Note: the PDK is modified. The flow below ran on ASAP7 with modified .lib files, in which the cells' delays, pin capacitances and power were randomly rescaled. The results are therefore not those of the original ASAP7. The other PDK files (.lef, .gds, wire RC) are unchanged.

--- src/rtl/alu_pkg.sv ---
// Shared opcode and flag definitions for the pipelined ALU.
package alu_pkg;

    localparam int FLAGS_W = 4;

    localparam logic [2:0] OP_ADD = 3'd0;
    localparam logic [2:0] OP_SUB = 3'd1;
    localparam logic [2:0] OP_AND = 3'd2;
    localparam logic [2:0] OP_OR  = 3'd3;
    localparam logic [2:0] OP_XOR = 3'd4;
    localparam logic [2:0] OP_SHL = 3'd5;
    localparam logic [2:0] OP_SHR = 3'd6;
    localparam logic [2:0] OP_ACC = 3'd7;

    localparam int F_C = 3;
    localparam int F_Z = 2;
    localparam int F_N = 1;
    localparam int F_V = 0;

endpackage

--- src/rtl/alu_pipe_dp.sv ---
// Combinational ALU datapath: result, {C,Z,N,V} and next accumulator.
module alu_pipe_dp
    import alu_pkg::*;
#(
    parameter int WIDTH  = 4,
    parameter bit ACC_EN = 1'b1
) (
    input  logic [2:0]         op,
    input  logic [WIDTH-1:0]   a,
    input  logic [WIDTH-1:0]   b,
    input  logic [WIDTH-1:0]   acc,
    output logic [WIDTH-1:0]   result,
    output logic [FLAGS_W-1:0] flags,
    output logic [WIDTH-1:0]   acc_next
);

    localparam int SH_W = $clog2(WIDTH);
    localparam int MSB  = WIDTH - 1;
    localparam logic [WIDTH-1:0] WMOD = WIDTH[WIDTH-1:0];

    logic [SH_W-1:0] sh;
    logic [WIDTH:0]  sum, dif, accs, shl_w, shr_w;
    logic            c, v;

    assign sh    = SH_W'(b % WMOD);
    assign sum   = {1'b0, a} + {1'b0, b};
    assign dif   = {1'b0, a} - {1'b0, b};
    assign accs  = {1'b0, acc} + {1'b0, a};
    // Extra bit on each side catches the last bit shifted out.
    assign shl_w = {1'b0, a} << sh;
    assign shr_w = {a, 1'b0} >> sh;

    always_comb begin
        result   = '0;
        c        = 1'b0;
        v        = 1'b0;
        acc_next = acc;
        unique case (op)
            OP_ADD: begin
                result = sum[WIDTH-1:0];
                c      = sum[WIDTH];
                v      = (a[MSB] == b[MSB]) && (result[MSB] != a[MSB]);
            end
            OP_SUB: begin
                result = dif[WIDTH-1:0];
                c      = dif[WIDTH];
                v      = (a[MSB] != b[MSB]) && (result[MSB] != a[MSB]);
            end
            OP_AND: result = a & b;
            OP_OR:  result = a | b;
            OP_XOR: result = a ^ b;
            OP_SHL: begin
                result = shl_w[WIDTH-1:0];
                c      = shl_w[WIDTH];
            end
            OP_SHR: begin
                result = shr_w[WIDTH:1];
                c      = shr_w[0];
            end
            OP_ACC: begin
                if (ACC_EN) begin
                    result   = accs[WIDTH-1:0];
                    c        = accs[WIDTH];
                    v        = (acc[MSB] == a[MSB]) && (result[MSB] != acc[MSB]);
                    acc_next = result;
                end else begin
                    result = a;
                end
            end
            default: ;
        endcase
    end

    always_comb begin
        flags      = '0;
        flags[F_C] = c;
        flags[F_Z] = (result == '0);
        flags[F_N] = result[MSB];
        flags[F_V] = v;
    end

endmodule

--- src/rtl/alu_pipe.sv ---
// Two-stage pipelined ALU with accumulator and valid/ready handshakes.
module alu_pipe
    import alu_pkg::*;
#(
    parameter int WIDTH  = 4,
    parameter bit ACC_EN = 1'b1
) (
    input  logic               clk,
    input  logic               rst,
    input  logic               en,
    input  logic               in_valid,
    output logic               in_ready,
    input  logic [2:0]         op,
    input  logic [WIDTH-1:0]   in_a,
    input  logic [WIDTH-1:0]   in_b,
    input  logic               acc_clr,
    output logic               out_valid,
    input  logic               out_ready,
    output logic [WIDTH-1:0]   result,
    output logic [FLAGS_W-1:0] flags,
    output logic [WIDTH-1:0]   acc_out
);

    logic               s1_v_q, s1_v_d;
    logic [2:0]         op_q, op_d;
    logic [WIDTH-1:0]   a_q, a_d, b_q, b_d;
    logic               ov_q, ov_d;
    logic [WIDTH-1:0]   res_q, res_d;
    logic [FLAGS_W-1:0] fl_q, fl_d;
    logic [WIDTH-1:0]   acc_q, acc_d;

    logic [WIDTH-1:0]   dp_res, dp_acc;
    logic [FLAGS_W-1:0] dp_fl;
    logic               s2_load, accept;

    alu_pipe_dp #(
        .WIDTH  (WIDTH),
        .ACC_EN (ACC_EN)
    ) u_dp (
        .op       (op_q),
        .a        (a_q),
        .b        (b_q),
        .acc      (acc_q),
        .result   (dp_res),
        .flags    (dp_fl),
        .acc_next (dp_acc)
    );

    assign s2_load  = en && s1_v_q && (!ov_q || out_ready);
    assign in_ready = !rst && en && (!s1_v_q || s2_load);
    assign accept   = in_valid && in_ready;

    always_comb begin
        s1_v_d = s1_v_q;
        op_d   = op_q;
        a_d    = a_q;
        b_d    = b_q;
        ov_d   = ov_q;
        res_d  = res_q;
        fl_d   = fl_q;
        acc_d  = acc_q;
        if (accept) begin
            s1_v_d = 1'b1;
            op_d   = op;
            a_d    = in_a;
            b_d    = in_b;
        end else if (s2_load) begin
            s1_v_d = 1'b0;
        end
        if (s2_load) begin
            ov_d  = 1'b1;
            res_d = dp_res;
            fl_d  = dp_fl;
        end else if (ov_q && out_ready) begin
            ov_d = 1'b0;
        end
        // A clear beats a coincident ACC write; the ACC result still used the old value.
        if (acc_clr) begin
            acc_d = '0;
        end else if (s2_load) begin
            acc_d = dp_acc;
        end
    end

    always_ff @(posedge clk or posedge rst) begin
        if (rst) begin
            s1_v_q <= 1'b0;
            op_q   <= '0;
            a_q    <= '0;
            b_q    <= '0;
            ov_q   <= 1'b0;
            res_q  <= '0;
            fl_q   <= '0;
            acc_q  <= '0;
        end else begin
            s1_v_q <= s1_v_d;
            op_q   <= op_d;
            a_q    <= a_d;
            b_q    <= b_d;
            ov_q   <= ov_d;
            res_q  <= res_d;
            fl_q   <= fl_d;
            acc_q  <= acc_d;
        end
    end

    assign out_valid = ov_q;
    assign result    = res_q;
    assign flags     = fl_q;
    assign acc_out   = acc_q;

endmodule

--- config.mk ---
export PLATFORM = asap7
export DESIGN_NAME = alu_pipe
export DESIGN_NICKNAME = d
export VERILOG_FILES = /design/src/rtl/alu_pkg.sv /design/src/rtl/alu_pipe_dp.sv /design/src/rtl/alu_pipe.sv
export SDC_FILE = /design/constraint.sdc
export NUM_CORES = 1
export LEC_CHECK = 0
export ABC_AREA = 1
export BC_NLDM_LIB_FILES = /design/modified/asap7sc7p5t_AO_RVT_FF_nldm_211120.lib /design/modified/asap7sc7p5t_INVBUF_RVT_FF_nldm_220122.lib /design/modified/asap7sc7p5t_OA_RVT_FF_nldm_211120.lib /design/modified/asap7sc7p5t_SIMPLE_RVT_FF_nldm_211120.lib /design/modified/asap7sc7p5t_SEQ_RVT_FF_nldm_220123.lib
export BUFFER_PORTS_ARGS = -buffer_cell BUFx4_ASAP7_75t_R
export CELL_PAD_IN_SITES_DETAIL_PLACEMENT = 1
export CELL_PAD_IN_SITES_GLOBAL_PLACEMENT = 1
export CORE_AREA = 3 3 12.4 11.7
export CORNER = BC
export DETAILED_ROUTE_END_ITERATION = 10
export DIE_AREA = 0 0 15.4 14.7
export PLACE_DENSITY = 0.73
export SLEW_MARGIN = 15
export SYNTH_ARGS = -nofsm -noshare
export SYNTH_HDL_FRONTEND = slang
export SYNTH_SLANG_ARGS = --single-unit
--- constraint.sdc ---
# times in ps, capacitances in fF
create_clock -name clk -period 180 [get_ports clk]
set_input_delay 27 -clock clk [delete_from_list [all_inputs] [get_ports clk]]
set_output_delay 27 -clock clk [all_outputs]
set_load 2 [all_outputs]
--- asap7_excerpts/config.mk ---
# From asap7/config.mk (excerpt)
# The design's config.mk overrides what is set with ?=.
export DONT_USE_CELLS          = *x1p*_ASAP7* *xp*_ASAP7*
export DONT_USE_CELLS          += SDF* ICG*
export MIN_ROUTING_LAYER       ?= M2
export MIN_CLK_ROUTING_LAYER   ?= M4
export MAX_ROUTING_LAYER       ?= M7
--- asap7_excerpts/tech.lef ---
# From asap7/lef/asap7_tech_1x_201209.lef (excerpt)
LAYER M1
  TYPE ROUTING ;
  DIRECTION VERTICAL ;
  PITCH 0.036 ;
  WIDTH 0.018 ;
END M1
LAYER M2
  TYPE ROUTING ;
  DIRECTION HORIZONTAL ;
  WIDTH 0.018 ;
  PITCH 0.045 0.036 ;
END M2
LAYER M3
  TYPE ROUTING ;
  DIRECTION VERTICAL ;
  PITCH 0.036 ;
  WIDTH 0.018 ;
END M3
LAYER M4
  TYPE ROUTING ;
  DIRECTION HORIZONTAL ;
  PITCH 0.048 ;
  WIDTH 0.024 ;
END M4
LAYER M5
  TYPE ROUTING ;
  DIRECTION VERTICAL ;
  PITCH 0.048 ;
  WIDTH 0.024 ;
END M5
LAYER M6
  TYPE ROUTING ;
  DIRECTION HORIZONTAL ;
  PITCH 0.064 ;
  WIDTH 0.032 ;
END M6
LAYER M7
  TYPE ROUTING ;
  DIRECTION VERTICAL ;
  PITCH 0.064 ;
  WIDTH 0.032 ;
  TYPE ROUTING ;
  DIRECTION VERTICAL ;
END M7
# From asap7/lef/asap7sc7p5t_28_R_1x_220121a.lef (excerpt)
SITE asap7sc7p5t
  CLASS CORE ;
  SIZE 0.054 BY 0.270 ;
END asap7sc7p5t
--- asap7_excerpts/setRC.tcl ---
# From asap7/setRC.tcl (excerpt)
# kohm/um and fF/um, for estimates until the routed wires are extracted.
set_layer_rc -layer M2 -resistance 4.62311E-02 -capacitance 1.84542E-01
set_layer_rc -layer M3 -resistance 3.63251E-02 -capacitance 1.53955E-01
set_layer_rc -layer M4 -resistance 2.03083E-02 -capacitance 1.89434E-01
set_layer_rc -layer M5 -resistance 1.93005E-02 -capacitance 1.71593E-01
set_layer_rc -layer M6 -resistance 1.18619E-02 -capacitance 1.76146E-01
set_layer_rc -layer M7 -resistance 1.25311E-02 -capacitance 1.47030E-01
set_wire_rc -signal -resistance 3.23151E-02 -capacitance 1.73323E-01
set_wire_rc -clock -resistance 5.13971E-02 -capacitance 1.44549E-01
--- asap7_excerpts/modified/cells.lib ---
/* Modified .lib (not the original ASAP7 values) */
/* An excerpt, not the whole library; the values are the modified ones that the flow read. It holds,
   for a selection of cell families, the type with the most instances after synthesis of run 1. Some
   cells of the worst setup path after synthesis of run 1 are included. Delay tables are given for
   some arcs of that path, cut to the rows and columns near its slews and loads. Of an arc's
   conditions, only those that set its delay on the path are kept. The other tables are samples, cut
   to their first index points. Units and nominal conditions, the same in each file, are given once.
   Everything else is left out. */
/* /design/modified/asap7sc7p5t_AO_RVT_FF_nldm_211120.lib (modified) */
library (asap7sc7p5t_AO_RVT_FF_nldm_211120) {
  delay_model : table_lookup;
  capacitive_load_unit (1,ff);
  leakage_power_unit : "1pW";
  time_unit : "1ps";
  voltage_unit : "1V";
  nom_voltage : 0.77;
  lu_table_template (delay_template_7x7_x1) {
    variable_1 : input_net_transition;
    variable_2 : total_output_net_capacitance;
  }
  power_lut_template (power_template_7x7_x1) {
    variable_1 : input_transition_time;
    variable_2 : total_output_net_capacitance;
  }
  cell (AO31x2_ASAP7_75t_R) {
    area : 0.23328;
    pin (Y) {
      direction : output;
      function : "(A1 * A2 * A3) + (B)";
      timing () {
        related_pin : "A1";
        timing_sense : positive_unate;
        timing_type : combinational;
        cell_rise (delay_template_7x7_x1) {
          index_1 ("10, 20, 40");
          index_2 ("1.44, 2.88, 5.76");
          values ( \
            "11.5654, 13.3271, 16.3082", \
            "13.2775, 15.0408, 18.066", \
            "15.7261, 17.5152, 20.5917" \
          );
        }
      }
    }
    pin (A1) {
      direction : input;
      capacitance : 1.07585;
    }
    pin (A2) {
      direction : input;
      capacitance : 1.00717;
    }
    pin (A3) {
      direction : input;
      capacitance : 0.998412;
    }
    pin (B) {
      direction : input;
      capacitance : 0.866495;
    }
  }
  cell (AOI21x1_ASAP7_75t_R) {
    area : 0.11664;
    leakage_power () {
      value : 121.997;
    }
    pin (Y) {
      direction : output;
      function : "(!A1 * !B) + (!A2 * !B)";
      internal_power () {
        related_pin : "B";
        when : "(!A1 * !A2)";
        rise_power (power_template_7x7_x1) {
          index_1 ("5, 10, 20");
          index_2 ("0.36, 0.72, 1.44");
          values ( \
            "0.3248, 0.329582, 0.334552", \
            "0.319334, 0.321987, 0.326667", \
            "0.323579, 0.324528, 0.326231" \
          );
        }
      }
    }
    pin (A1) {
      direction : input;
      capacitance : 1.07862;
    }
    pin (A2) {
      direction : input;
      capacitance : 0.9481;
    }
    pin (B) {
      direction : input;
      capacitance : 1.08021;
    }
  }
}
/* /design/modified/asap7sc7p5t_INVBUF_RVT_FF_nldm_220122.lib (modified) */
library (asap7sc7p5t_INVBUF_RVT_FF_nldm_211120) {
  lu_table_template (delay_template_7x7_x1) {
    variable_1 : input_net_transition;
    variable_2 : total_output_net_capacitance;
  }
  cell (BUFx2_ASAP7_75t_R) {
    area : 0.0729;
    leakage_power () {
      value : 134.817;
    }
    pin (Y) {
      direction : output;
      function : "A";
    }
    pin (A) {
      direction : input;
      capacitance : 0.525108;
    }
  }
  cell (BUFx3_ASAP7_75t_R) {
    area : 0.08748;
    pin (Y) {
      direction : output;
      function : "A";
      timing () {
        related_pin : "A";
        timing_sense : positive_unate;
        timing_type : combinational;
        cell_rise (delay_template_7x7_x1) {
          index_1 ("5, 10, 20");
          index_2 ("5.76, 11.52");
          values ( \
            "14.7133, 19.5497", \
            "16.0746, 20.9041", \
            "18.5589, 23.3492" \
          );
        }
      }
    }
    pin (A) {
      direction : input;
      capacitance : 0.631097;
    }
  }
  cell (INVx1_ASAP7_75t_R) {
    area : 0.04374;
    leakage_power () {
      value : 45.3365;
    }
    pin (Y) {
      direction : output;
      function : "!A";
      timing () {
        related_pin : "A";
        timing_sense : negative_unate;
        timing_type : combinational;
        cell_fall (delay_template_7x7_x1) {
          index_1 ("5, 10, 20, 40");
          index_2 ("0.72, 1.44, 2.88, 5.76");
          values ( \
            "4.17727, 5.67712, 8.65912, 14.5953", \
            "5.26028, 7.06367, 10.119, 15.9974", \
            "6.62285, 9.04258, 12.7794, 18.9118", \
            "8.32241, 11.5849, 16.6379, 24.2524" \
          );
        }
      }
    }
    pin (A) {
      direction : input;
      capacitance : 0.820459;
    }
  }
}
/* /design/modified/asap7sc7p5t_OA_RVT_FF_nldm_211120.lib (modified) */
library (asap7sc7p5t_OA_RVT_FF_nldm_211120) {
  lu_table_template (delay_template_7x7_x1) {
    variable_1 : input_net_transition;
    variable_2 : total_output_net_capacitance;
  }
  cell (OA21x2_ASAP7_75t_R) {
    area : 0.10206;
    leakage_power () {
      value : 159.831;
    }
    pin (Y) {
      direction : output;
      function : "(A1 * B) + (A2 * B)";
      timing () {
        related_pin : "A1";
        timing_sense : positive_unate;
        timing_type : combinational;
        cell_rise (delay_template_7x7_x1) {
          index_1 ("5, 10");
          index_2 ("1.44, 2.88");
          values ( \
            "17.2003, 19.9833", \
            "18.8075, 21.5912" \
          );
        }
      }
    }
    pin (A1) {
      direction : input;
      capacitance : 0.754396;
    }
    pin (A2) {
      direction : input;
      capacitance : 0.791158;
    }
    pin (B) {
      direction : input;
      capacitance : 0.776312;
    }
  }
}
/* /design/modified/asap7sc7p5t_SIMPLE_RVT_FF_nldm_211120.lib (modified) */
library (asap7sc7p5t_SIMPLE_RVT_FF_nldm_250407) {
  lu_table_template (delay_template_7x7) {
    variable_1 : input_net_transition;
    variable_2 : total_output_net_capacitance;
  }
  power_lut_template (power_template_7x7) {
    variable_1 : input_transition_time;
    variable_2 : total_output_net_capacitance;
  }
  cell (AND2x2_ASAP7_75t_R) {
    area : 0.08748;
    pin (Y) {
      direction : output;
      function : "(A * B)";
      timing () {
        related_pin : "A";
        timing_sense : positive_unate;
        timing_type : combinational;
        cell_fall (delay_template_7x7) {
          index_1 ("10, 20");
          index_2 ("1.44, 2.88");
          values ( \
            "18.7984, 21.3706", \
            "22.5899, 25.1633" \
          );
        }
      }
    }
    pin (A) {
      direction : input;
      capacitance : 0.537251;
    }
    pin (B) {
      direction : input;
      capacitance : 0.54816;
    }
  }
  cell (AND3x1_ASAP7_75t_R) {
    area : 0.08748;
    cell_leakage_power : 58.6789;
    leakage_power () {
      value : 58.6789;
    }
    pin (Y) {
      direction : output;
      function : "(A * B * C)";
    }
    pin (A) {
      direction : input;
      capacitance : 0.620656;
    }
    pin (B) {
      direction : input;
      capacitance : 0.581825;
    }
    pin (C) {
      direction : input;
      capacitance : 0.613146;
    }
  }
  cell (FAx1_ASAP7_75t_R) {
    area : 0.20412;
    cell_leakage_power : 142.521;
    leakage_power () {
      value : 142.521;
    }
    pin (CON) {
      direction : output;
      function : "(!A * !B) + (!A * !CI) + (!B * !CI)";
      timing () {
        related_pin : "CI";
        timing_sense : negative_unate;
        timing_type : combinational;
        when : "(!A * B)";
        cell_rise (delay_template_7x7) {
          index_1 ("5, 10, 20");
          index_2 ("0.72, 1.44, 2.88, 5.76, 11.52");
          values ( \
            "11.3188, 14.5799, 20.9397, 33.4853, 58.4516", \
            "12.5162, 15.7983, 22.2038, 34.7894, 59.7599", \
            "15.1048, 18.3722, 24.7844, 37.4159, 62.4619" \
          );
        }
      }
    }
    pin (SN) {
      direction : output;
      function : "(A * B * !CI) + (A * !B * CI) + (!A * B * CI) + (!A * !B * !CI)";
    }
    pin (A) {
      direction : input;
      capacitance : 1.92068;
    }
    pin (B) {
      direction : input;
      capacitance : 2.10746;
    }
    pin (CI) {
      direction : input;
      capacitance : 1.55221;
    }
  }
  cell (NAND2x1_ASAP7_75t_R) {
    area : 0.08748;
    cell_leakage_power : 81.0553;
    leakage_power () {
      value : 81.0553;
    }
    pin (Y) {
      direction : output;
      function : "(!A) + (!B)";
      timing () {
        related_pin : "A";
        timing_sense : negative_unate;
        timing_type : combinational;
        cell_rise (delay_template_7x7) {
          index_1 ("5, 10");
          index_2 ("0.72, 1.44");
          values ( \
            "8.45288, 10.6353", \
            "10.2394, 12.4349" \
          );
        }
      }
    }
    pin (A) {
      direction : input;
      capacitance : 1.04661;
    }
    pin (B) {
      direction : input;
      capacitance : 1.04813;
    }
  }
  cell (NOR2x1_ASAP7_75t_R) {
    area : 0.08748;
    cell_leakage_power : 37.6158;
    leakage_power () {
      value : 37.6158;
    }
    pin (Y) {
      direction : output;
      function : "(!A * !B)";
      internal_power () {
        related_pin : "B";
        rise_power (power_template_7x7) {
          index_1 ("5, 10");
          index_2 ("0.72, 1.44");
          values ( \
            "0.75761, 0.775119", \
            "0.738144, 0.752664" \
          );
        }
      }
    }
    pin (A) {
      direction : input;
      capacitance : 0.99139;
    }
    pin (B) {
      direction : input;
      capacitance : 1.00481;
    }
  }
  cell (NOR3x1_ASAP7_75t_R) {
    area : 0.16038;
    pin (Y) {
      direction : output;
      function : "(!A * !B * !C)";
      timing () {
        related_pin : "C";
        timing_sense : negative_unate;
        timing_type : combinational;
        cell_rise (delay_template_7x7) {
          index_1 ("5, 10, 20");
          index_2 ("0.72, 1.44, 2.88");
          values ( \
            "6.27119, 7.65893, 10.3861", \
            "7.09136, 8.49305, 11.2321", \
            "8.17992, 9.72763, 12.6146" \
          );
        }
      }
    }
    pin (A) {
      direction : input;
      capacitance : 1.30606;
    }
    pin (B) {
      direction : input;
      capacitance : 1.27081;
    }
    pin (C) {
      direction : input;
      capacitance : 1.23505;
    }
  }
  cell (OR3x1_ASAP7_75t_R) {
    area : 0.08748;
    cell_leakage_power : 88.0961;
    leakage_power () {
      value : 88.0961;
    }
    pin (Y) {
      direction : output;
      function : "(A) + (B) + (C)";
      timing () {
        related_pin : "A";
        timing_sense : positive_unate;
        timing_type : combinational;
        cell_rise (delay_template_7x7) {
          index_1 ("5, 10, 20");
          index_2 ("0.72, 1.44, 2.88");
          values ( \
            "8.18813, 9.8942, 13.092", \
            "9.3416, 11.0498, 14.2537", \
            "10.9172, 12.65, 15.8977" \
          );
        }
      }
    }
    pin (A) {
      direction : input;
      capacitance : 0.699454;
    }
    pin (B) {
      direction : input;
      capacitance : 0.65611;
    }
    pin (C) {
      direction : input;
      capacitance : 0.691507;
    }
  }
  cell (TIEHIx1_ASAP7_75t_R) {
    area : 0.04374;
    cell_leakage_power : 1.08971;
    leakage_power () {
      value : 1.08971;
    }
    pin (H) {
      direction : output;
      function : "1";
    }
  }
  cell (XOR2x2_ASAP7_75t_R) {
    area : 0.16038;
    cell_leakage_power : 277.587;
    leakage_power () {
      value : 277.587;
    }
    pin (Y) {
      direction : output;
      function : "(A * !B) + (!A * B)";
      timing () {
        related_pin : "B";
        timing_sense : non_unate;
        timing_type : combinational;
        cell_rise (delay_template_7x7) {
          index_1 ("40, 80");
          index_2 ("1.44, 2.88, 5.76");
          values ( \
            "22.2911, 24.0671, 27.1037", \
            "26.6812, 28.4596, 31.502" \
          );
        }
      }
    }
    pin (A) {
      direction : input;
      capacitance : 1.07549;
    }
    pin (B) {
      direction : input;
      capacitance : 1.16828;
    }
  }
}
/* /design/modified/asap7sc7p5t_SEQ_RVT_FF_nldm_220123.lib (modified) */
library (asap7sc7p5t_SEQ_RVT_FF_nldm_220123) {
  lu_table_template (delay_template_7x7) {
    variable_1 : input_net_transition;
    variable_2 : total_output_net_capacitance;
  }
  power_lut_template (passive_power_template_7x1) {
    variable_1 : input_transition_time;
  }
  cell (DFFASRHQNx1_ASAP7_75t_R) {
    area : 0.37908;
    leakage_power () {
      value : 165.884;
    }
    pin (QN) {
      direction : output;
      function : "IQN";
      timing () {
        related_pin : "CLK";
        timing_sense : non_unate;
        timing_type : rising_edge;
        cell_rise (delay_template_7x7) {
          index_1 ("5, 10");
          index_2 ("0.72, 1.44, 2.88");
          values ( \
            "24.0135, 26.3093, 30.0985", \
            "24.9984, 27.3007, 31.0917" \
          );
        }
      }
    }
    pin (CLK) {
      direction : input;
      capacitance : 0.472963;
      internal_power () {
        when : "(!D * !RESETN * !SETN * !QN)";
        rise_power (passive_power_template_7x1) {
          index_1 ("5, 10, 20");
          values ( \
            "0.41478, 0.408778, 0.402965" \
          );
        }
      }
    }
    pin (D) {
      direction : input;
      capacitance : 0.586023;
    }
    pin (RESETN) {
      direction : input;
      capacitance : 0.754734;
    }
    pin (SETN) {
      direction : input;
      capacitance : 1.09459;
    }
    ff (IQN,IQNN) {
      clear : "!SETN";
      clocked_on : "CLK";
      next_state : "!D";
      preset : "!RESETN";
    }
  }
}
The following results are with the modified .lib, not the original.
## Word-level counts from Yosys, hierarchy flattened

Cells that the tools add are included.

- Shift operators: 2
- Equality and inequality tests: 13
- Reduce and logical (&&, ||, !) cells: 21
- Add/sub/neg operators: 3
- Bitwise operators: 3
- Muxes and demuxes: 10

Operators with widths:

| operator | number |
|---|---|
| $pmux 4 s8 | 1 |
| $eq 3x3->1 const B | 4 |
| $mux 4 | 3 |
| $add 4x4->5 | 2 |
| $logic_and 1x1->1 | 9 |
| $reduce_bool 2->1 | 4 |
| $eq 3x2->1 const B | 2 |
| $pmux 1 s5 | 1 |
| $shl 4x2->5 | 1 |
| $shr 5x2->5 | 1 |
| $sub 4x4->5 | 1 |
| $and 4x4->4 | 1 |
| $logic_not 4->1 | 1 |
| $mux 1 | 4 |
| $ne 1x1->1 | 4 |
| $or 4x4->4 | 1 |
| $xor 4x4->4 | 1 |
| $eq 3x1->1 const B | 1 |
| $logic_not 1->1 | 3 |
| $logic_not 3->1 | 1 |
| $pmux 1 s3 | 1 |
| $eq 1x1->1 | 2 |
| $logic_or 1x1->1 | 2 |
| $reduce_and 2->1 | 1 |

- Flip-flop bits (word level): 25
- Logic and storage cells: 60
- Bits of input ports: 17
- Output and inout port bits: 14

## Logic depth before layout (Yosys ltp)

Gate-level depths: netlist of run 1.

- Depth after elaboration: 7
- Depth in mapped cells: 12
- Depth with buffers taken out: 11

## By module

From an unflattened synthesis of run 1, not the netlist that was laid out.

- Cell total of the unflattened synthesis: 325
- Area, all modules: 40.110 µm²

Modules (own cells, without submodules):

| module | cells an instance | seq. area each (µm²) | times used | area each (µm²) |
|---|---|---|---|---|
| alu_pipe_dp | 184 | 0.000 | 1 | 20.689 |
| alu_pipe | 141 | 9.477 | 1 | 19.421 |

## Worst setup path after synthesis of run 1

OpenSTA, ideal clock, no wires.

- Kind: flip-flop to flip-flop
- Start: register b_q[0]
- End: register fl_q[2] (netlist: flags[2])
- Clock period less this slack: 186.9 ps
- Setup slack: -6.9 ps
- Buffers on the path: 1
- Library setup time: 9.4 ps
- Data required time: 170.6 ps
- Stages on the path, launching flop included: 13
- Arrival: 177.4 ps
- Cell sequence: DFFASRHQNx1 > BUFx3 > INVx1 > AND2x2 > FAx1 > INVx1 > FAx1 > XOR2x2 > NOR2x1 > AOI211x1 > INVx1 > NOR3x1 > AO31x2

- Longest elaborated chain between the ends: 3
- Elaborated cells on any way between the ends: 9
- Classes of those cells: add/sub: 2; shift: 2; mux: 1; bitwise: 3; reduce/logical: 1

RTL lines:

| item | line | text |
|---|---|---|
| from (decl) | alu_pipe.sv:26 | `logic [WIDTH-1:0] a_q, a_d, b_q, b_d;` |
| from (signal assigned) | alu_pipe.sv:90 | `b_q <= '0;` |
| from (signal assigned) | alu_pipe.sv:99 | `b_q <= b_d;` |
| $sub 4x4->5 (tied with other cells) | alu_pipe_dp.sv:27 | `assign dif = {1'b0, a} - {1'b0, b};` |
| $pmux 4 s8 * | alu_pipe_dp.sv:38 | `unique case (op)` |
| $logic_not 4->1 * | alu_pipe_dp.sv:77 | `flags[F_Z] = (result == '0);` |
| to (signal assigned) | alu_pipe.sv:102 | `fl_q <= fl_d;` |
| to (decl) | alu_pipe.sv:29 | `logic [FLAGS_W-1:0] fl_q, fl_d;` |

Every way passes the cells marked *; elsewhere a longest branch is shown, timed or not.
A chain may end at the register's enable or synchronous reset.

## Worst setup path in the final report of run 1

- Start: register b_q[0]
- End: register fl_q[0] (netlist: flags[0])

- Longest elaborated chain between the ends: 4
- Elaborated cells on any way between the ends: 7
- Classes of those cells: add/sub: 2; eq/ne: 2; mux: 1; reduce/logical: 2

RTL lines:

| item | line |
|---|---|
| $sub 4x4->5 or $add 4x4->5 (tied branches) | alu_pipe_dp.sv:27, alu_pipe_dp.sv:26 |
| $ne 1x1->1 (on tied branches) | alu_pipe_dp.sv:47, alu_pipe_dp.sv:42 |
| $logic_and 1x1->1 (on tied branches) | alu_pipe_dp.sv:47, alu_pipe_dp.sv:42 |
| $pmux 1 s3 * | alu_pipe_dp.sv:38 |

Marked as above.

## Use of the excerpt's cells after synthesis of run 1

Instances and area:

| cell type | number | total area (µm²) |
|---|---|---|
| NOR2x1 | 57 | 4.986 |
| INVx1 | 55 | 2.406 |
| AOI21x1 | 28 | 3.266 |
| DFFASRHQNx1 | 24 | 9.098 |
| NAND2x1 | 17 | 1.487 |
| BUFx2 | 7 | 0.510 |
| NOR3x1 | 6 | 0.962 |
| BUFx3 | 6 | 0.525 |
| FAx1 | 5 | 1.021 |
| XOR2x2 | 5 | 0.802 |
| OA21x2 | 4 | 0.408 |
| AND3x1 | 4 | 0.350 |
| AND2x2 | 2 | 0.175 |
| OR3x1 | 2 | 0.175 |
| AO31x2 | 1 | 0.233 |
| TIEHIx1 | 1 | 0.044 |
| other types (12) | 42 | 5.453 |
| total | 266 | 31.901 |

## Cell delays on the worst setup path before layout of run 1

OpenSTA, ideal clock, no wires.

- Kind: flip-flop to flip-flop
- Clock arrival at the launching flip-flop: 0.0 ps

Arc by arc:

| cell type | timing arc | transitions | input transition (ps) | load capacitance (fF) | arc delay (ps) |
|---|---|---|---|---|---|
| DFFASRHQNx1 | CLK->QN | rise->rise | 0.0 | 0.63 | 22.7 |
| BUFx3 | A->Y | rise->rise | 8.3 | 7.11 | 16.8 |
| INVx1 | A->Y | rise->fall | 15.7 | 1.53 | 8.4 |
| AND2x2 | A->Y | fall->fall | 10.2 | 1.55 | 19.1 |
| FAx1 | CI->CON | fall->rise | 8.8 | 0.82 | 12.7 |
| INVx1 | A->Y | rise->fall | 29.5 | 1.55 | 10.6 |
| FAx1 | CI->CON | fall->rise | 12.9 | 3.51 | 25.7 |
| XOR2x2 | B->Y | rise->rise | 46.7 | 1.00 | 22.5 |
| NOR2x1 | B->Y | rise->fall | 5.7 | 0.85 | 4.5 |
| AOI211x1 | B->Y | fall->rise | 8.4 | 0.82 | 7.3 |
| INVx1 | A->Y | rise->fall | 10.1 | 1.24 | 6.6 |
| NOR3x1 | C->Y | fall->rise | 7.8 | 2.14 | 9.5 |
| AO31x2 | A1->Y | rise->rise | 13.7 | 0.59 | 11.1 |

- Arrival: 177.4 ps
- Data required time: 170.6 ps
- Setup slack: -6.9 ps

The following results are with the modified .lib, not the original.
==> results of run 1 <==
state kept, by name (all words and copies together) (netlist names):
name,flops
result,3
a_q,4
acc_out,4
out_valid,1
flags,4
s1_v_q,1
op_q,3
b_q,4
worst register-to-register path: cells and delay by family (launching register included):
kind,cells,stage delay (ps)
AOI/OAI and AO/OA,3,22
adders and majority gates,2,34
buffers and inverters,3,37
DFF,1,34
and+or+nand+nor,2,39
metrics by stage:
step / hold slack [ps] / cells
finish: 5.52 / 391
global route: 4.79 / 391
CTS: 6.17 / 388
detailed placement: 25.2 / 384
global placement: 25.4 / 384
floorplan: 24.1 / 289
report_power, final:
| group | leakage [nW] | internal, W | switching, W | total, W |
|---|---|---|---|---|
| logic | 22.6 | 0.000536 | 0.000595 | 0.00113 |
| registers | 2.45 | 0.000360 | 0.000107 | 0.000467 |
| clock network | 0.337 | 0.0000467 | 0.0000639 | 0.000111 |
layer usage:
layer,share of wire,GRT usage
M2,0.41,0.0841
M3,0.46,0.0751
M4,0.098,0.0180
M5,0.028,0.00854
M6,0,0
M7,0,0
synth_stat cells (all sizes together):
cell	count	share of area
FA	5	0.032
BUF	15	0.042
AND2	2	0.0055
AOI21	28	0.10
NOR3	7	0.039
OR3	2	0.0055
NOR2	57	0.16
OAI21	2	0.0073
AOI22	6	0.027
AND3	4	0.011
INV	59	0.083
OA21	4	0.013
AO22	1	0.0041
DFFASRHQN	24	0.29
AOI211	9	0.049
OA211	1	0.0037
AO21	11	0.030
XNOR2	3	0.015
AO31	1	0.0073
NAND2	18	0.051
AO32	1	0.0037
XOR2	5	0.025
TIEHI	1	0.0014
cell type report:
type,count,area [um2]
Inverter,59,2.67
Clock buffer,4,0.335
Timing Repair Buffer,51,4.96
Tie cell,24,1.05
Fill cell,571,39.4
Sequential cell,24,9.10
Tap cell,62,1.81
Multi-Input combinational cell,167,18.9
worst paths after layout:
check,to,cells after the start
max,flags[0],10
min,a_q[1],3
max reg2reg,flags[0],10
min reg2reg,flags[1],1
max in group asynchronous,b_q[0],3
min in group asynchronous,flags[3],3
cell families after synthesis:
family	Yosys count	share of synthesized area
compound gates	64	0.248
xor+xnor	8	0.0402
fa+ha+maj	5	0.0320
buf+inv	74	0.124
flops	24	0.285
other cells	1	0.00137
simple gates	90	0.269
repair_timing:
| action | CTS | global route |
|---|---|---|
| hold buffers | 0 | 0 |
| setup buffers | 0 | 3 |
| setup endpoints to repair | 0 | 2 |
| gates resized for setup | 0 | 1 |
==> flow_summary_export.csv, run 1 <==
group,metric,value,unit
status,status,"finished clean",
routing,m2Wirelength,287,um
sta,relSlewSlack,0.771,
placed_design,post-dp-hpwl,614,um
sta,finClkSkew,4.30,ps
global_route,grt_pass1_wl,1130,um
yosys,ys_ff_latch,24,
pwr,power_density,44100,nW/um2
clocking,clock-sinks,24,
floorplanning,die_x,15.4,um
layout,syn_to_final_growth,21.5,%
clocking,htreeDepth,1,
routing,drt-total-wl,705,um
routing,firstDrtPassIters,2,
yosys,synth_cell_types,28,
sta,tightest_slew,73.2,ps
setup_path,r2r-start,"b_q[0]",
global_route,grt_usage,0.0384,
setup_path,worst_ep_arrival_time,200,ps
floorplanning,chipHeight,14.7,um
yosys,syn-cell-area,31.9,um2
routing,via_count,2248,
yosys,synth_seq_area_share,0.285,
yosys,synth_cells,266,
pwr,ir_drop,8880,uV
placed_design,place_area,38.1,um2
placed_design,numPortBuffers,30,
routing,wl_m4,69,um
routing,drt.antenna.violating_nets,0,
sta,worst_slack,4.21,ps
layout,antenna_cells,0,
layout,finish.utilization,0.496,
global_route,grt_overflow,0,
floorplanning,io_pins,31,
floorplanning,initial_core_util,0.408,
pwr,p_total,0.00171,W
sta,setup_violations,0,
setup_path,critical_path_class,"flip-flop to flip-flop",
setup_path,crit_top_cell,"FAx1",
sta,fin_crit_sh,0.977,
floorplanning,die-area,226,um2
clocking,clockBufferDepth,2,
layout,final_nets,352,
routing,wl_m3,327,um
floorplanning,rows,31,
clocking,cts-root-buf,"BUFx2",
worst_hold_path,hold_start,"in_a[1]",
flow_run,maxCapViolCount,0,
clocking,path_clk_slew,31,ps
pwr,p_leak,25.4,nW
routing,remaining_drc_errors,0,
setup_path,critical_path_buf_inv_count,3,
sta,fin_setup_tns,0,ps
layout,layout_commonest_cell,"NOR2x1",
floorplanning,core_area,78.2,um2
global_route,grt_max_degree,26,
setup_path,endpoint_kind,"flip-flop",
routing,drt-wirelength-per-cell,1.80,um
clocking,cts_buffers,3,
yosys,ys_warn_count,1,
routing,drt_iter0_drc,33,
placed_design,dp_slack,6.49,ps
sta,final.min_clock_period,176,ps
setup_path,crit_required,204,ps
worst_hold_path,hp-class,"primary input to flip-flop",
setup_path,cp-start-kind,"flip-flop",
setup_path,r2r_slack,4,ps
clocking,cts_tree,"built",
sta,slew_viol_final,0,
setup_path,worst-path-max-fanout,3,
sta,hold_viol,0,
yosys,postSynthAreaPerCell,0.120,um2
layout,layout-drive-gt1-share,0.240,
sta,rsz0062_at_grt,"true",
clocking,clock_latency,35,ps
setup_path,crit_family,"simple AND/OR/NAND/NOR gates",
sta,max_freq,5.69,GHz
setup_path,max_stage_delay,34,ps
layout,final_cell_mix,"NOR2x1 (57), INVx1 (53), BUFx4 (30)",
routing,via_per_inst,5.75,
setup_path,crit_path_top_delay_cell,"DFFASRHQNx1",
setup_path,path_cells,"INVx2 -> AND2x4 -> FAx1 -> INVx1 -> FAx1 -> BUFx3 -> AO21x1 -> AND3x1 -> AOI21x1 -> AOI22x1",
placed_design,routabilityCongestion,0.552,
setup_path,startpoint,"b_q[0]",
global_route,first_global_vias,2238,
layout,fin_area,38.8,um2
Note: power is estimated with default switching activity, not from simulation.
==> run 2: changes to the inputs <==
Settings changed: CORE_AREA 3 3 12.4 11.7 to 3 3 13.4 12.5, DIE_AREA 0 0 15.4 14.7 to 0 0 16.4 15.5, PLACE_DENSITY 0.73 to 0.62.
The following results are with the modified .lib, not the original.
==> run 2 against run 1 <==
- critical endpoint unchanged
- power decreased by 0.61%
- combinational power about the same
- flip-flop and latch count stayed put
- sequential power barely moved
- clock power barely moved
- clock skew shrank 0.52 ps
- hold slack gained 0.67 ps
- fmax fell by 0.65%
- cell count increased by 0.77%
- sequential share of layout area about the same
- register-to-register slack is essentially flat
==> flow_summary_export.csv, run 2 (synthesized netlist as in run 1, its figures left out) <==
group,metric,value,unit
status,status,"finished clean",
placed_design,dp_slack,6.06,ps
routing,drt-wirelength-per-cell,1.81,um
global_route,grt_pass1_wl,1130,um
sta,fin_crit_sh,0.983,
clocking,cts-root-buf,"BUFx2",
routing,via_count,2222,
sta,finClkSkew,3.78,ps
layout,fin_area,38.7,um2
clocking,htreeDepth,1,
global_route,m3_usage,0.0638,
sta,slew_viol_final,0,
clocking,clock_latency,34,ps
placed_design,place_area,38.3,um2
sta,max_freq,5.65,GHz
sta,setup_violations,0,
global_route,grt_max_degree,26,
global_route,grt_usage,0.0344,
setup_path,endpoint_kind,"flip-flop",
clocking,path_clk_slew,30,ps
floorplanning,initial_core_util,0.335,
layout,layout-drive-gt1-share,0.233,
setup_path,crit_required,205,ps
layout,antenna_cells,0,
setup_path,cp-start-kind,"flip-flop",
pwr,p_leak,25.2,nW
setup_path,worst_ep_arrival_time,202,ps
pwr,power_density,43800,nW/um2
sta,worst_slack,3.05,ps
placed_design,post-dp-hpwl,633,um
sta,final.min_clock_period,177,ps
layout,final_nets,349,
routing,drt.antenna.violating_nets,0,
global_route,first_global_vias,2104,
clocking,hold_buffers,0,
routing,remaining_drc_errors,0,
routing,via_per_inst,5.64,
setup_path,critical_path_class,"flip-flop to flip-flop",
floorplanning,die-area,254,um2
routing,firstDrtPassIters,4,
floorplanning,chipHeight,15.5,um
pwr,ir_drop,10600,uV
global_route,use_m2,0.0772,
floorplanning,rows,34,
routing,drt-total-wl,713,um
worst_hold_path,hp-class,"primary input to flip-flop",
sta,fin_setup_tns,0,ps
clocking,cts_buffers,3,
routing,drt_iter0_drc,25,
setup_path,worst-path-max-fanout,3,
clocking,clock-sinks,24,
floorplanning,core_area,95.2,um2
layout,syn_to_final_growth,21.4,%
global_route,use_m4,0.0188,
sta,tightest_slew,56.0,ps
floorplanning,die_x,16.4,um
sta,relSlewSlack,0.825,
sta,hold_viol,0,
floorplanning,io_pins,31,
layout,layout_commonest_cell,"NOR2x1",
flow_run,maxCapViolCount,0,
clocking,clockBufferDepth,2,
global_route,grt-busiest-layer,"M2",
sta,hold_slack,6.19,ps
global_route,grt_overflow,0,
placed_design,routabilityCongestion,0.559,
placed_design,numPortBuffers,30,
sta,rsz0062_at_grt,"true",
layout,final_cell_mix,"NOR2x1 (57), INVx1 (53), BUFx4 (30)",
clocking,cts_tree,"built",
-- run 2: changes by cell type in the layout (fill, tap and decap cells not counted), sizes merged --
cell / before / now
BUF: 55 / 52
-- run 2: report_power, final --
part | internal [W] | switching (W) | total, W | leakage [nW]
Sequential | 0.000360 | 0.000107 | 0.000467 | 2.45
Clock | 0.0000468 | 0.0000654 | 0.000112 | 0.337
Combinational | 0.000531 | 0.000588 | 0.00112 | 22.4
-- run 2: timing repair --
| item | in CTS | in global routing |
|---|---|---|
| endpoints found under the setup margin | 0 | 1 |
| endpoints found under the hold margin | 0 | 0 |
| resized for setup | 0 | 1 |
| setup buffers | 0 | 1 |
-- run 2: worst max-delay path: stages (launching register included) --
cell	delay (ps)
DFFASRHQNx1	35
INVx2	7
AND2x4	17
FAx1	14
INVx1	12
FAx1	21
BUFx3	19
AO21x1	10
AND3x1	22
AOI21x1	6
AOI22x1	6
-- run 2: per-layer routing --
layer,wire [um],share of wire,vias to the layer above
M7,0,0,-
M6,0,0,0
M5,20,0.028,0
M4,73,0.10,17
M3,323,0.45,82
M2,295,0.41,1219
M1,-,-,904
-- run 2: stage by stage --
step                instances  utilization  power [W]
floorplan                 289            -    0.00137
global placement          389        0.402    0.00159
detailed placement        389        0.402    0.00160
CTS                       393        0.405    0.00171
global route              394        0.407    0.00178
finish                    394        0.407    0.00170
-- run 2: path summary, 6_finish.rpt --
path,startpoint,end,slack [ps],cells past startpoint
worst min register to register,flags[1],flags[1],26,1
min in group asynchronous,rst,flags[3],21,3
worst max-delay path,b_q[0],flags[0],3,10
max in group asynchronous,rst,acc_out[0],141,3
worst min-delay path,in_a[3],a_q[3],6,3
worst max register to register,b_q[0],flags[0],3,10
-- run 2: cell type report --
class                   count  area [um2]
flip-flops and latches     24        9.10
fillers                   642        56.4
clock buffers               4       0.335
inverters                  59        2.67
multi-input cells         167        18.9
well taps                  68        1.98
tie cells                  24        1.05
repair buffers             48        4.75
==> run 3: changes to the inputs <==
Settings changed: CORE_AREA 3 3 13.4 12.5 to 3 3 14.6 13.7, DIE_AREA 0 0 16.4 15.5 to 0 0 17.6 16.7, PLACE_DENSITY 0.62 to 0.6, SYNTH_HIERARCHICAL from default to 1, SYNTH_MINIMUM_KEEP_SIZE from default to 0.
The following results are with the modified .lib, not the original.
==> run 3 against run 2 <==
- the flow now finishes with violations (setup timing)
- sequential power fell by 8.1%
- wire length rose by 18%
- count of clock-buffer cells in the layout fell by 1
- synthesized cell count rose by 22%
- cell area rose by 27%
- first-iteration DRC count rose by 44%
- critical endpoint is now flags[2]
- largest cell class unchanged
- highest routed layer unchanged
==> flow_summary_export.csv, run 3 <==
group,metric,value,unit
global_route,first_global_vias,2681,
setup_path,reg2reg_to,"flags[2]",
layout,syn_to_final_growth,22.4,%
global_route,grt_usage,0.0360,
layout,fin_area,49.1,um2
floorplanning,chipHeight,16.7,um
sta,final.min_clock_period,189,ps
clocking,hold_buffers,0,
yosys,ys_warn_count,33,
setup_path,worst_ep_arrival_time,217,ps
placed_design,place_area,47.2,um2
sta,setup_violations,6,
sta,slew_viol_final,0,
placed_design,numPortBuffers,30,
routing,drt-total-wl,841,um
worst_hold_path,hp-class,"primary input to flip-flop",
setup_path,crit_family,"simple AND/OR/NAND/NOR gates",
floorplanning,die_x,17.6,um
global_route,grt_max_degree,26,
layout,layout_commonest_cell,"INVx1",
sta,max_freq,5.29,GHz
placed_design,dpl.cell_count,472,
clocking,clock-sinks,25,
routing,drt_iter0_drc,36,
setup_path,r2r-start,"b_q[1]",
floorplanning,core_area,119,um2
yosys,synth_area_leaders,"DFFASRHQNx1 (24%), AOI21x1 (14%), NOR2x1 (12%)",
setup_path,worst-path-max-fanout,3,
layout,fill_cells,795,
yosys,synth_top_area_share,0.236,
clocking,clock_latency,38,ps
clocking,cts_buffers,3,
sta,fin_crit_sh,1.05,
setup_path,critical_path_buf_inv_count,4,
worst_hold_path,hold_depth,3,
clocking,cts-root-buf,"BUFx4",
clocking,htreeDepth,1,
clocking,clockBufferDepth,2,
global_route,grt_pass1_wl,1360,um
yosys,yosys.area.top_type,"DFFASRHQNx1",
status,violations,"setup timing",
layout,final_cell_mix,"INVx1 (59), NOR2x1 (52), AOI21x1 (47)",
yosys,yosysMostFrequentCell,"INVx1",
routing,firstDrtPassIters,2,
layout,fin_cells,490,
sta,relSlewSlack,0.754,
floorplanning,io_pins,31,
placed_design,routabilityCongestion,0.559,
setup_path,cp-start-kind,"flip-flop",
yosys,postSynthAreaPerCell,0.123,um2
layout,final_nets,436,
routing,via_per_inst,5.48,
sta,finClkSkew,2.49,ps
sta,tightest_slew,78.6,ps
pwr,p_leak,32.5,nW
setup_path,crit_required,208,ps
sta,hold_viol,0,
placed_design,post-dp-hpwl,735,um
floorplanning,die-area,294,um2
pwr,ir_drop,7260,uV
layout,antenna_cells,0,
yosys,synth_cells,325,
routing,remaining_drc_errors,0,
setup_path,path_cells,"INVx2 -> INVx6 -> NOR2x2 -> NOR2x2 -> NOR2x1 -> AOI21x1 -> FAx1 -> INVx1 -> NOR2x1 -> NOR2x2 -> NAND2x1 -> NAND2x1 -> NOR3x1 -> INVx3 -> NOR3x2 -> NOR2x1 -> AOI21x1",
flow_run,maxCapViolCount,0,
sta,worst_slack,-8.91,ps
setup_path,max_stage_delay,30,ps
yosys,synth_seq_area_share,0.236,
setup_path,endpoint_kind,"flip-flop",
sta,rsz0062_at_grt,"true",
clocking,path_clk_slew,20,ps
global_route,grt_overflow,0,
worst_hold_path,hold_start,"in_b[3]",
floorplanning,initial_core_util,0.338,
worst_hold_path,hold_end,"b_q[3]",
yosys,dominantRegCellSynth,"DFFASRHQNx1",
setup_path,r2r_slack,-9,ps
status,status,"finished with violations",
floorplanning,rows,38,
yosys,synth_common_cells,"INVx1 (65), NOR2x1 (55), AOI21x1 (47)",
yosys,synth_cell_types,38,
setup_path,worstRegToRegCells,17,
layout,layout-drive-gt1-share,0.336,
yosys,async_flop_share,1.00,
setup_path,critical_path_class,"flip-flop to flip-flop",
pwr,power_density,38500,nW/um2
routing,drt-wirelength-per-cell,1.72,um
routing,via_count,2687,
yosys,ys_ff_latch,25,
yosys,syn-cell-area,40.1,um2
routing,drt.antenna.violating_nets,0,
setup_path,crit_path_top_delay_cell,"DFFASRHQNx1",
clocking,cts_tree,"built",
==> run 3: worst max-delay path by stage <==
stage,startpoint,cells after the start,to,slack (ps)
final,b_q[1],17,flags[2],-9
after CTS,a_q[1],13,flags[2],-8
after detailed placement,b_q[1],17,flags[2],-13
after global placement,a_q[1],13,flags[3],-10
after global routing,a_q[1],17,flags[2],-19
after floorplan,b_q[1],18,result[3],-21
==> run 3: power by group <==
group	switching (W)	internal (W)	total (W)
registers	0.0000553	0.000374	0.000429
logic	0.000693	0.000647	0.00134
clock network	0.0000662	0.0000546	0.000121
==> run 3: cell families after synthesis <==
family / Yosys count / synth area share
AND/OR/NAND/NOR: 112 / 0.316
flip-flops: 25 / 0.236
adder cells (fa/ha/maj): 4 / 0.0204
buffers and inverters: 102 / 0.173
XOR/XNOR: 6 / 0.0251
other: 1 / 0.00109
AO/OA/AOI/OAI: 75 / 0.229
==> run 3: cell type report <==
type	count	area (um2)	area share
Multi-Input combinational cell	197	23.9	0.487
Sequential cell	25	9.48	0.193
Timing Repair Buffer	80	7.70	0.157
Inverter	83	4.36	0.0888
Tap cell	76	2.22	0.0451
Tie cell	25	1.09	0.0223
Clock buffer	3	0.306	0.00624
Clock inverter	1	0.0583	0.00119
==> run 3: metrics by stage <==
step	utilization	power (W)	setup TNS (ps)	hold WS (ps)	worst slack [ps]
finish	0.414	0.00189	-24.8	3.71	-8.91
floorplan	-	0.00147	-66.4	24.0	-21.0
detailed placement	0.398	0.00171	-52.7	25.0	-12.7
CTS	0.410	0.00188	-26.2	3.41	-8.01
global route	0.414	0.00198	-83.6	2.77	-18.8
global placement	0.398	0.00170	-38.9	24.8	-9.97
==> run 3: metal layers <==
layer	vias to the layer above	routed length [um]	GRT usage
M4	11	83	0.0212
M6	0	0	0
M5	0	15	0.00527
M1	1123	-	-
M2	1492	338	0.0776
M7	-	0	0
M3	61	403	0.0706
==> run 3: timing repair <==
action,CTS,global route
setup buffers,10,5
endpoints found under the hold margin,0,0
pin swaps,12,8
resized for setup,5,3
endpoints found under the setup margin,7,7
==> run 3: worst reg2reg max path, stage delays in order (launching register included) <==
cell and delay [ps]:
DFFASRHQNx1 30, INVx2 13, INVx6 6, NOR2x2 7, NOR2x2 6, NOR2x1 7
AOI21x1 7, FAx1 18, INVx1 13, NOR2x1 9, NOR2x2 6, NAND2x1 10
NAND2x1 9, NOR3x1 10, INVx3 8, NOR3x2 7, NOR2x1 7, AOI21x1 7
